## config.mk

```make
export PLATFORM = asap7
export DESIGN_NAME = seq_magnitude_comparator
export DESIGN_NICKNAME = d
export VERILOG_FILES = /design/src/rtl/seq_magnitude_comparator_pkg.sv /design/src/rtl/seq_magnitude_comparator_slice.sv /design/src/rtl/seq_magnitude_comparator.sv
export SDC_FILE = /design/constraint.sdc
export NUM_CORES = 1
export LEC_CHECK = 0
export CORE_ASPECT_RATIO = 0.9
export CORE_MARGIN = 1
export CORE_UTILIZATION = 45
export CORNER = BC
export CTS_CLUSTER_SIZE = 25
export DETAILED_ROUTE_END_ITERATION = 10
export DONT_BUFFER_PORTS = 1
export PLACE_DENSITY = 0.62
export SETUP_SLACK_MARGIN = 40.0
export SLEW_MARGIN = 10
export SYNTH_ARGS = -nofsm -noshare
export SYNTH_HDL_FRONTEND = slang
export SYNTH_HIERARCHICAL = 1
export SYNTH_MINIMUM_KEEP_SIZE = 0
export SYNTH_SLANG_ARGS = --single-unit
export TNS_END_PERCENT = 1
```

## constraint.sdc

```tcl
# times in ps, capacitances in fF
create_clock -name clk -period 675 [get_ports clk]
set_clock_uncertainty 10 [all_clocks]
set_input_delay 33.75 -clock clk [delete_from_list [all_inputs] [get_ports clk]]
set_output_delay 33.75 -clock clk [all_outputs]
set_load 2 [all_outputs]
```

## src/rtl/seq_magnitude_comparator_pkg.sv

```systemverilog
// Shared types and encodings for the sequential magnitude comparator.
package seq_magnitude_comparator_pkg;

    // Controller states; encodings are fixed so other blocks can decode them.
    typedef enum logic [1:0] {
        ST_IDLE = 2'd0,
        ST_RUN  = 2'd1,
        ST_DONE = 2'd2
    } state_t;

    // Result encoding as {equal, greater, less}; exactly one bit set when valid.
    localparam logic [2:0] RES_NONE = 3'b000;
    localparam logic [2:0] RES_EQ   = 3'b100;
    localparam logic [2:0] RES_GT   = 3'b010;
    localparam logic [2:0] RES_LT   = 3'b001;

endpackage

```

## src/rtl/seq_magnitude_comparator_slice.sv

```systemverilog
// Combinational compare of one SLICE-bit slice. invert_msb flips the top bit of
// both operands, turning a two's-complement top slice into offset binary.
module seq_magnitude_comparator_slice #(
    parameter int SLICE = 4
) (
    input  logic [SLICE-1:0] a,
    input  logic [SLICE-1:0] b,
    input  logic             invert_msb,
    output logic             eq,
    output logic             gt,
    output logic             lt
);

    logic [SLICE-1:0] a_adj;
    logic [SLICE-1:0] b_adj;

    // Apply the optional sign-bit inversion, then compare as unsigned.
    always_comb begin
        // NOTE: every output of a combinational block gets a default first, so no path can infer a latch.
        a_adj = a;
        b_adj = b;
        if (invert_msb) begin
            a_adj[SLICE-1] = ~a[SLICE-1];
            b_adj[SLICE-1] = ~b[SLICE-1];
        end
        eq = (a_adj == b_adj);
        gt = (a_adj >  b_adj);
        lt = (a_adj <  b_adj);
    end

endmodule

```

## src/rtl/seq_magnitude_comparator.sv

```systemverilog
// Multi-cycle magnitude comparator: walks the registered operands one slice per
// cycle from the MSB, signed or unsigned per operation, with optional early exit.
module seq_magnitude_comparator
    import seq_magnitude_comparator_pkg::*;
#(
    parameter int WIDTH      = 32,
    parameter int SLICE      = 4,
    parameter bit EARLY_EXIT = 1'b1
) (
    input  logic             clk,
    input  logic             reset,
    input  logic             in_valid,
    output logic             in_ready,
    input  logic [WIDTH-1:0] x,
    input  logic [WIDTH-1:0] y,
    input  logic             sign,
    output logic             out_valid,
    input  logic             out_ready,
    output logic             equal,
    output logic             greater,
    output logic             less
);

    localparam int              NSLICE  = WIDTH / SLICE;
    localparam int              IDX_W   = (NSLICE > 1) ? $clog2(NSLICE) : 1;
    localparam logic [IDX_W-1:0] TOP_IDX = IDX_W'(NSLICE - 1);

    state_t           state;
    state_t           state_nxt;
    logic [WIDTH-1:0] x_q;
    logic [WIDTH-1:0] y_q;
    logic             sign_q;
    logic [IDX_W-1:0] idx;
    logic             pend_gt;
    logic             pend_lt;
    logic             pend_any;
    logic [SLICE-1:0] slice_x;
    logic [SLICE-1:0] slice_y;
    logic             invert_msb;
    logic             slice_eq;
    logic             slice_gt;
    logic             slice_lt;
    logic             accept;
    logic             decide;

    assign accept     = in_valid && in_ready;
    assign invert_msb = sign_q && (idx == TOP_IDX);
    assign pend_any   = pend_gt || pend_lt;
    // The walk ends on the first unequal slice (early exit) or on the last slice.
    assign decide     = (EARLY_EXIT && !slice_eq) || (idx == '0);

    // Select slice idx of both registered operands.
    always_comb begin
        slice_x = '0;
        slice_y = '0;
        for (int i = 0; i < NSLICE; i++) begin
            if (idx == IDX_W'(i)) begin
                slice_x = x_q[i*SLICE +: SLICE];
                slice_y = y_q[i*SLICE +: SLICE];
            end
        end
    end

    seq_magnitude_comparator_slice #(
        .SLICE(SLICE)
    ) u_slice (
        .a          (slice_x),
        .b          (slice_y),
        .invert_msb (invert_msb),
        .eq         (slice_eq),
        .gt         (slice_gt),
        .lt         (slice_lt)
    );

    // State register.
    always_ff @(posedge clk or posedge reset) begin
        // NOTE: sequential state is written with non-blocking assignments so every register samples pre-edge values.
        if (reset) begin
            state <= ST_IDLE;
        end else begin
            state <= state_nxt;
        end
    end

    // Next-state and handshake outputs, decoded from the current state.
    always_comb begin
        state_nxt = state;
        in_ready  = 1'b0;
        out_valid = 1'b0;
        case (state)
            ST_IDLE: begin
                in_ready = 1'b1;
                if (in_valid) state_nxt = ST_RUN;
            end
            ST_RUN: begin
                if (decide) state_nxt = ST_DONE;
            end
            ST_DONE: begin
                out_valid = 1'b1;
                if (out_ready) state_nxt = ST_IDLE;
            end
            default: state_nxt = ST_IDLE;
        endcase
    end

    // Capture operands on accept, then step the slice index down while running.
    always_ff @(posedge clk or posedge reset) begin
        // NOTE: operand registers are reset as well; they are few and this keeps X out of the compare path after reset.
        if (reset) begin
            x_q     <= '0;
            y_q     <= '0;
            sign_q  <= 1'b0;
            idx     <= '0;
            pend_gt <= 1'b0;
            pend_lt <= 1'b0;
        end else if (accept) begin
            x_q     <= x;
            y_q     <= y;
            sign_q  <= sign;
            idx     <= TOP_IDX;
            pend_gt <= 1'b0;
            pend_lt <= 1'b0;
        end else if (state == ST_RUN && !decide) begin
            idx <= idx - IDX_W'(1);
            // Without early exit, remember the first unequal slice until the walk ends.
            if (!pend_any) begin
                pend_gt <= slice_gt;
                pend_lt <= slice_lt;
            end
        end
    end

    // Register the verdict on the deciding edge; it holds until the next one.
    always_ff @(posedge clk or posedge reset) begin
        if (reset) begin
            equal   <= 1'b0;
            greater <= 1'b0;
            less    <= 1'b0;
        end else if (state == ST_RUN && decide) begin
            equal   <= !pend_any && slice_eq;
            greater <= pend_gt || (!pend_any && slice_gt);
            less    <= pend_lt || (!pend_any && slice_lt);
        end
    end

endmodule

```

* Word-level counts from Yosys, hierarchy flattened
Index checks and enable logic that the tools add are counted.
** Word-level totals
- Output and inout bits :: 5
- Register bits after elaboration :: 75
** Cells by class
- Add/sub/neg operators :: 1
- Reduce and logical (&&, ||, !) cells :: 19
- Bitwise logic cells :: 2
- Muxes and demuxes :: 32
- Eq/ne operators :: 14
- Magnitude comparators :: 2
** Operator list (count)
- $mux 4 :: 16
- $eq 3x3->1 const B :: 4
- $mux 1 :: 10
- $logic_and 1x1->1 :: 7
- $eq 3x2->1 const B :: 2
- $mux 2 :: 3
- $mux 3 :: 2
- $ne 2x2->1 const B :: 3
- $pmux 2 s3 :: 1
- $eq 4x4->1 :: 1
- $gt 4x4->1 :: 1
- $logic_or 1x1->1 :: 4
- $lt 4x4->1 :: 1
- $eq 3x1->1 const B :: 1
- $logic_not 1->1 :: 3
- $logic_not 3->1 :: 1
- $reduce_and 3->1 :: 1
- $sub 3x1->3 const B :: 1
- $eq 2x1->1 const B :: 1
- $eq 2x2->1 const B :: 1
- $logic_not 2->1 :: 1
- $ne 2x1->1 const B :: 1
- $not 1->1 :: 2
- $reduce_and 2->1 :: 1
- $reduce_bool 2->1 :: 1

* Depth between registers and ports, before layout
- Depth after elaboration :: 18
- Depth in mapped cells :: 11
- Gate-level depth less buffers :: 10

* Modules after synthesis
Netlist, hierarchy kept.
** Modules (own cells, without submodules)
- seq_magnitude_comparator :: area an instance 56.352 µm², cells each 381, times used 1
- seq_magnitude_comparator_slice :: area an instance 2.158 µm², cells each 22, times used 1

* Least setup slack after synthesis
OpenSTA, ideal clock, no wires.
- Path type :: flip-flop to flip-flop
- Start :: register idx[1]
- End :: register idx[1]
- Path buffers :: 1
- Stages on the path, launching flop included :: 12
- Required time :: 650.3 ps
- Path slack :: 363.3 ps
- Data arrival time :: 287.0 ps
- Cells stage by stage :: DFFASRHQNx1 -> BUFx6f -> NAND2x1 -> NOR2x1 -> AO32x1 -> OR4x1 -> XNOR2x2 -> AND2x2 -> AND4x1 -> AND4x2 -> AO221x1 -> OA21x2
** RTL lines
- start: declaration :: line seq_magnitude_comparator.sv:33 : logic [IDX_W-1:0] idx;
- start signal: assignment :: line seq_magnitude_comparator.sv:124 : idx <= idx - IDX_W'(1);
- $logic_not 3->1 :: line seq_magnitude_comparator.sv:57 : if (idx == IDX_W'(i)) begin
- $mux 4 (7 in series) :: line seq_magnitude_comparator.sv:57
- $mux 4 * :: line seq_magnitude_comparator.sv:57
- named net slice_y[2] :: line seq_magnitude_comparator.sv:38 : logic [SLICE-1:0] slice_y;
- $eq 4x4->1 * :: line seq_magnitude_comparator_slice.sv:26 : eq = (a_adj == b_adj);
- named net slice_eq :: line seq_magnitude_comparator.sv:40 : logic slice_eq;
- $logic_not 1->1 * :: line seq_magnitude_comparator.sv:50 : assign decide = (EARLY_EXIT && !slice_eq) || (idx == '0);
- $logic_or 1x1->1 * :: line seq_magnitude_comparator.sv:50
- $logic_not 1->1 * :: line seq_magnitude_comparator.sv:123 : end else if (state == ST_RUN && !decide) begin
- $logic_and 1x1->1 * :: line seq_magnitude_comparator.sv:123
- $reduce_bool 2->1 (no source line) *
The timed path passes the listed nets; every way through them passes the cells marked *. The select of a mux whose other input is x is not followed.
A chain may end at the register's enable or synchronous reset.

* Final worst setup path
- Start :: register idx[0]
- End :: register idx[1]
Same word-level chain as after synthesis.

==> flow_summary.toml <==
[run_status]
status = "finished with violations"
violations = "hold timing"

[routing]
vias = 4768
first_pass_iters = 4
drt-total-wl_mm = 1.33
initialDrtViolationCount = 142
ant_nets = 0
viasPerCell = 6.37
wl_per_cell_um = 1.78
drc = 0

[clocking]
root_buffer = "BUFx4"
cts.clk_slew.worst_paths_ps = 18
htreeDepth = 3
clk-insertion-delay-late_ps = 48
clk_path_buf_depth = 2
cts.sinks = 75
cts_tree = "built"
cts_buffers = 9
cts_resized = 0

[placement]
portBuffers = 0
gp_congestion = 0.601
dp_slack_ps = 273
placed_cells = 531
hpwl_um = 850

[power]
p_leak_nw = 40.1
power_density_mw_per_mm2 = 12700
peakVddDrop_v = 0.00353

[cells_and_area]
most-common-layout-cells = "BUFx2, DFFASRHQNx1, TIEHIx1, OA21x2, NAND2x1"
syn_to_final_growth_pct = 34.4
nets = 736
diodes = 0
final_cells = 749
drive_gt1_share_pct = 49.5
final_common_cell = "BUFx2"

[floorplanning]
rows = 39
start_util_pct = 46.4
core_region_area_um2 = 126
die_w_um = 14.0
io-pin-count = 74
die_h_um = 12.8
die_area_um2 = 180

[global_routing]
grt_pass1_wl_mm = 1.96
grt_max_degree = 66
track_usage_pct = 8.68
grt_overflow = 0
grt_pass1_vias = 4066

[setup_path]
rr_worst_depth = 10
path_max_fanout = 32
start_kind = "flop"
crit_type = "flop to flop"
crit_required_ps = 701
cp-end-kind = "flop"
r2r-start = "idx[0]$_DFFE_PP0P_"
crit_arrival_ps = 436
rr_endpoint = "idx[1]$_DFFE_PP0P_"
r2r_slack_ps = 265

[min_path]
hold_path_class = "input pin to asynchronous set/reset pin"

[sta]
setup_violations = 0
period_minus_slack_ps = 410
finalCritPeriodShare_pct = 60.8
hold_viol = 5
setup_tns_ps = 0
rsz0062_at_grt = "false"
fmax_ghz = 2.44
slew-limit-headroom_pct = 34.6
finalWorstSetupSlack_ps = 265
report.final.slew_viol_count = 0
hold_ws_ps = -1.87
tightest_slew_ps = 209

[yosys]
synth_area_um2 = 58.5
yosysUniqueCellTypes = 35
ys_ff_latch = 75
synth_ff_type = "DFFASRHQNx1"
ys_top_cells_by_area = "DFFASRHQNx1, OA21x2, NAND2x1, AO21x1, INVx1"
netlist.area_leader.share_pct = 48.6
syn-instance-count = 403
yosysSeqAreaShare_pct = 48.6
async_reset_ff_share_pct = 100
yosys_warnings = 33
avgSynthCellArea_um2 = 0.145
yosysTopAreaCell = "DFFASRHQNx1"

[run]
maxCapViolCount = 0
report_power, final:
group,switching [mW],internal [mW],total (mW)
sequential,0.0636,0.290,0.354
clock,0.0556,0.0719,0.127
combinational,0.216,0.300,0.516
cell usage after synthesis, types with 3 or more instances:
cell type     n
AND2x2        9
AND3x1        3
AO21x1       33
AO32x1       11
AO33x2        3
AOI21x1       3
BUFx2        14
BUFx3         9
DFFASRHQNx1  75
INVx1        39
INVx2         4
NAND2x1      61
NOR2x1        9
OA211x2       9
OA21x2       68
OAI21x1       7
OR2x2         7
OR3x1        10
OR4x1         8
XNOR2x2       3
worst max path at each step:
stage,from,end,slack [ps],cells after the start
2_1_floorplan,idx[1]$_DFFE_PP0P_,idx[1]$_DFFE_PP0P_,363,11
3_3_place_gp,idx[0]$_DFFE_PP0P_,idx[1]$_DFFE_PP0P_,276,10
3_5_place_dp,idx[0]$_DFFE_PP0P_,idx[1]$_DFFE_PP0P_,273,10
4_1_cts,idx[0]$_DFFE_PP0P_,idx[1]$_DFFE_PP0P_,271,10
5_1_grt,idx[0]$_DFFE_PP0P_,idx[1]$_DFFE_PP0P_,255,10
6_report,idx[0]$_DFFE_PP0P_,idx[1]$_DFFE_PP0P_,265,10
metal layers:
layer  up-vias  routed length (µm)  global-route usage (%)
M7           -                   0                       0
M6           0                   0                       0
M5           0                  36                    2.53
M4          46                 148                    4.03
M3         307                 638                    16.1
M2        2592                 507                    20.3
M1        1823                   -                       -
worst max-delay path: stages, from the launching register on:
cell,delay [ps]
DFFASRHQNx1,114
INVx2,34
AND2x2,31
AO32x1,26
OR4x1,33
XNOR2x2,23
AND2x2,15
AND4x1,26
AND4x2,37
AO221x1,22
OA21x2,16
layout make-up:
cell class                 instances  area, µm²
clock buffer                      15       1.94
timing repair buffer             205       15.0
tie                               75       3.28
sequential                        75       28.4
inverter                          43       1.95
tap                               78       2.27
fill                             661       47.6
multi-input combinational        258       25.8
cell families (layout without fill, tap and decap cells):
kind of cell	count (synthesis)	in the layout	share of synthesized area (%)
xor gates and xnor gates	4	4	1.12
buffers and inverters	69	263	7.35
AOI/OAI and AO/OA	139	139	24.9
other	1	75	0.0748
adders and majority gates	2	2	0.449
and+or+nand+nor	113	113	17.5
DFF	75	75	48.6
stage by stage:
| stage | power [mW] | area [µm²] | hold slack [ps] | util [%] |
|---|---|---|---|---|
| after floorplan | 0.728 | 61.7 | 25.2 | - |
| after global placement | 0.756 | 61.9 | 26.2 | 49.0 |
| after detailed placement | 0.760 | 61.9 | 25.8 | 49.0 |
| after CTS | 0.964 | 71.9 | -23.0 | 56.9 |
| after global routing | 1.03 | 78.6 | 0.526 | 62.3 |
| final | 0.997 | 78.6 | -1.87 | 62.3 |
flip-flops by register name (all words and copies together) (netlist names):
signal / count
x_q: 32
y_q: 32
idx: 3
state: 2
equal: 1
greater: 1
less: 1
pend_gt: 1
pend_lt: 1
sign_q: 1
what timing repair did:
action	in CTS	in global routing
setup buffers	0	0
endpoints found under the hold margin	105	103
hold buffers	110	93
(Power assumes the default switching activity.)
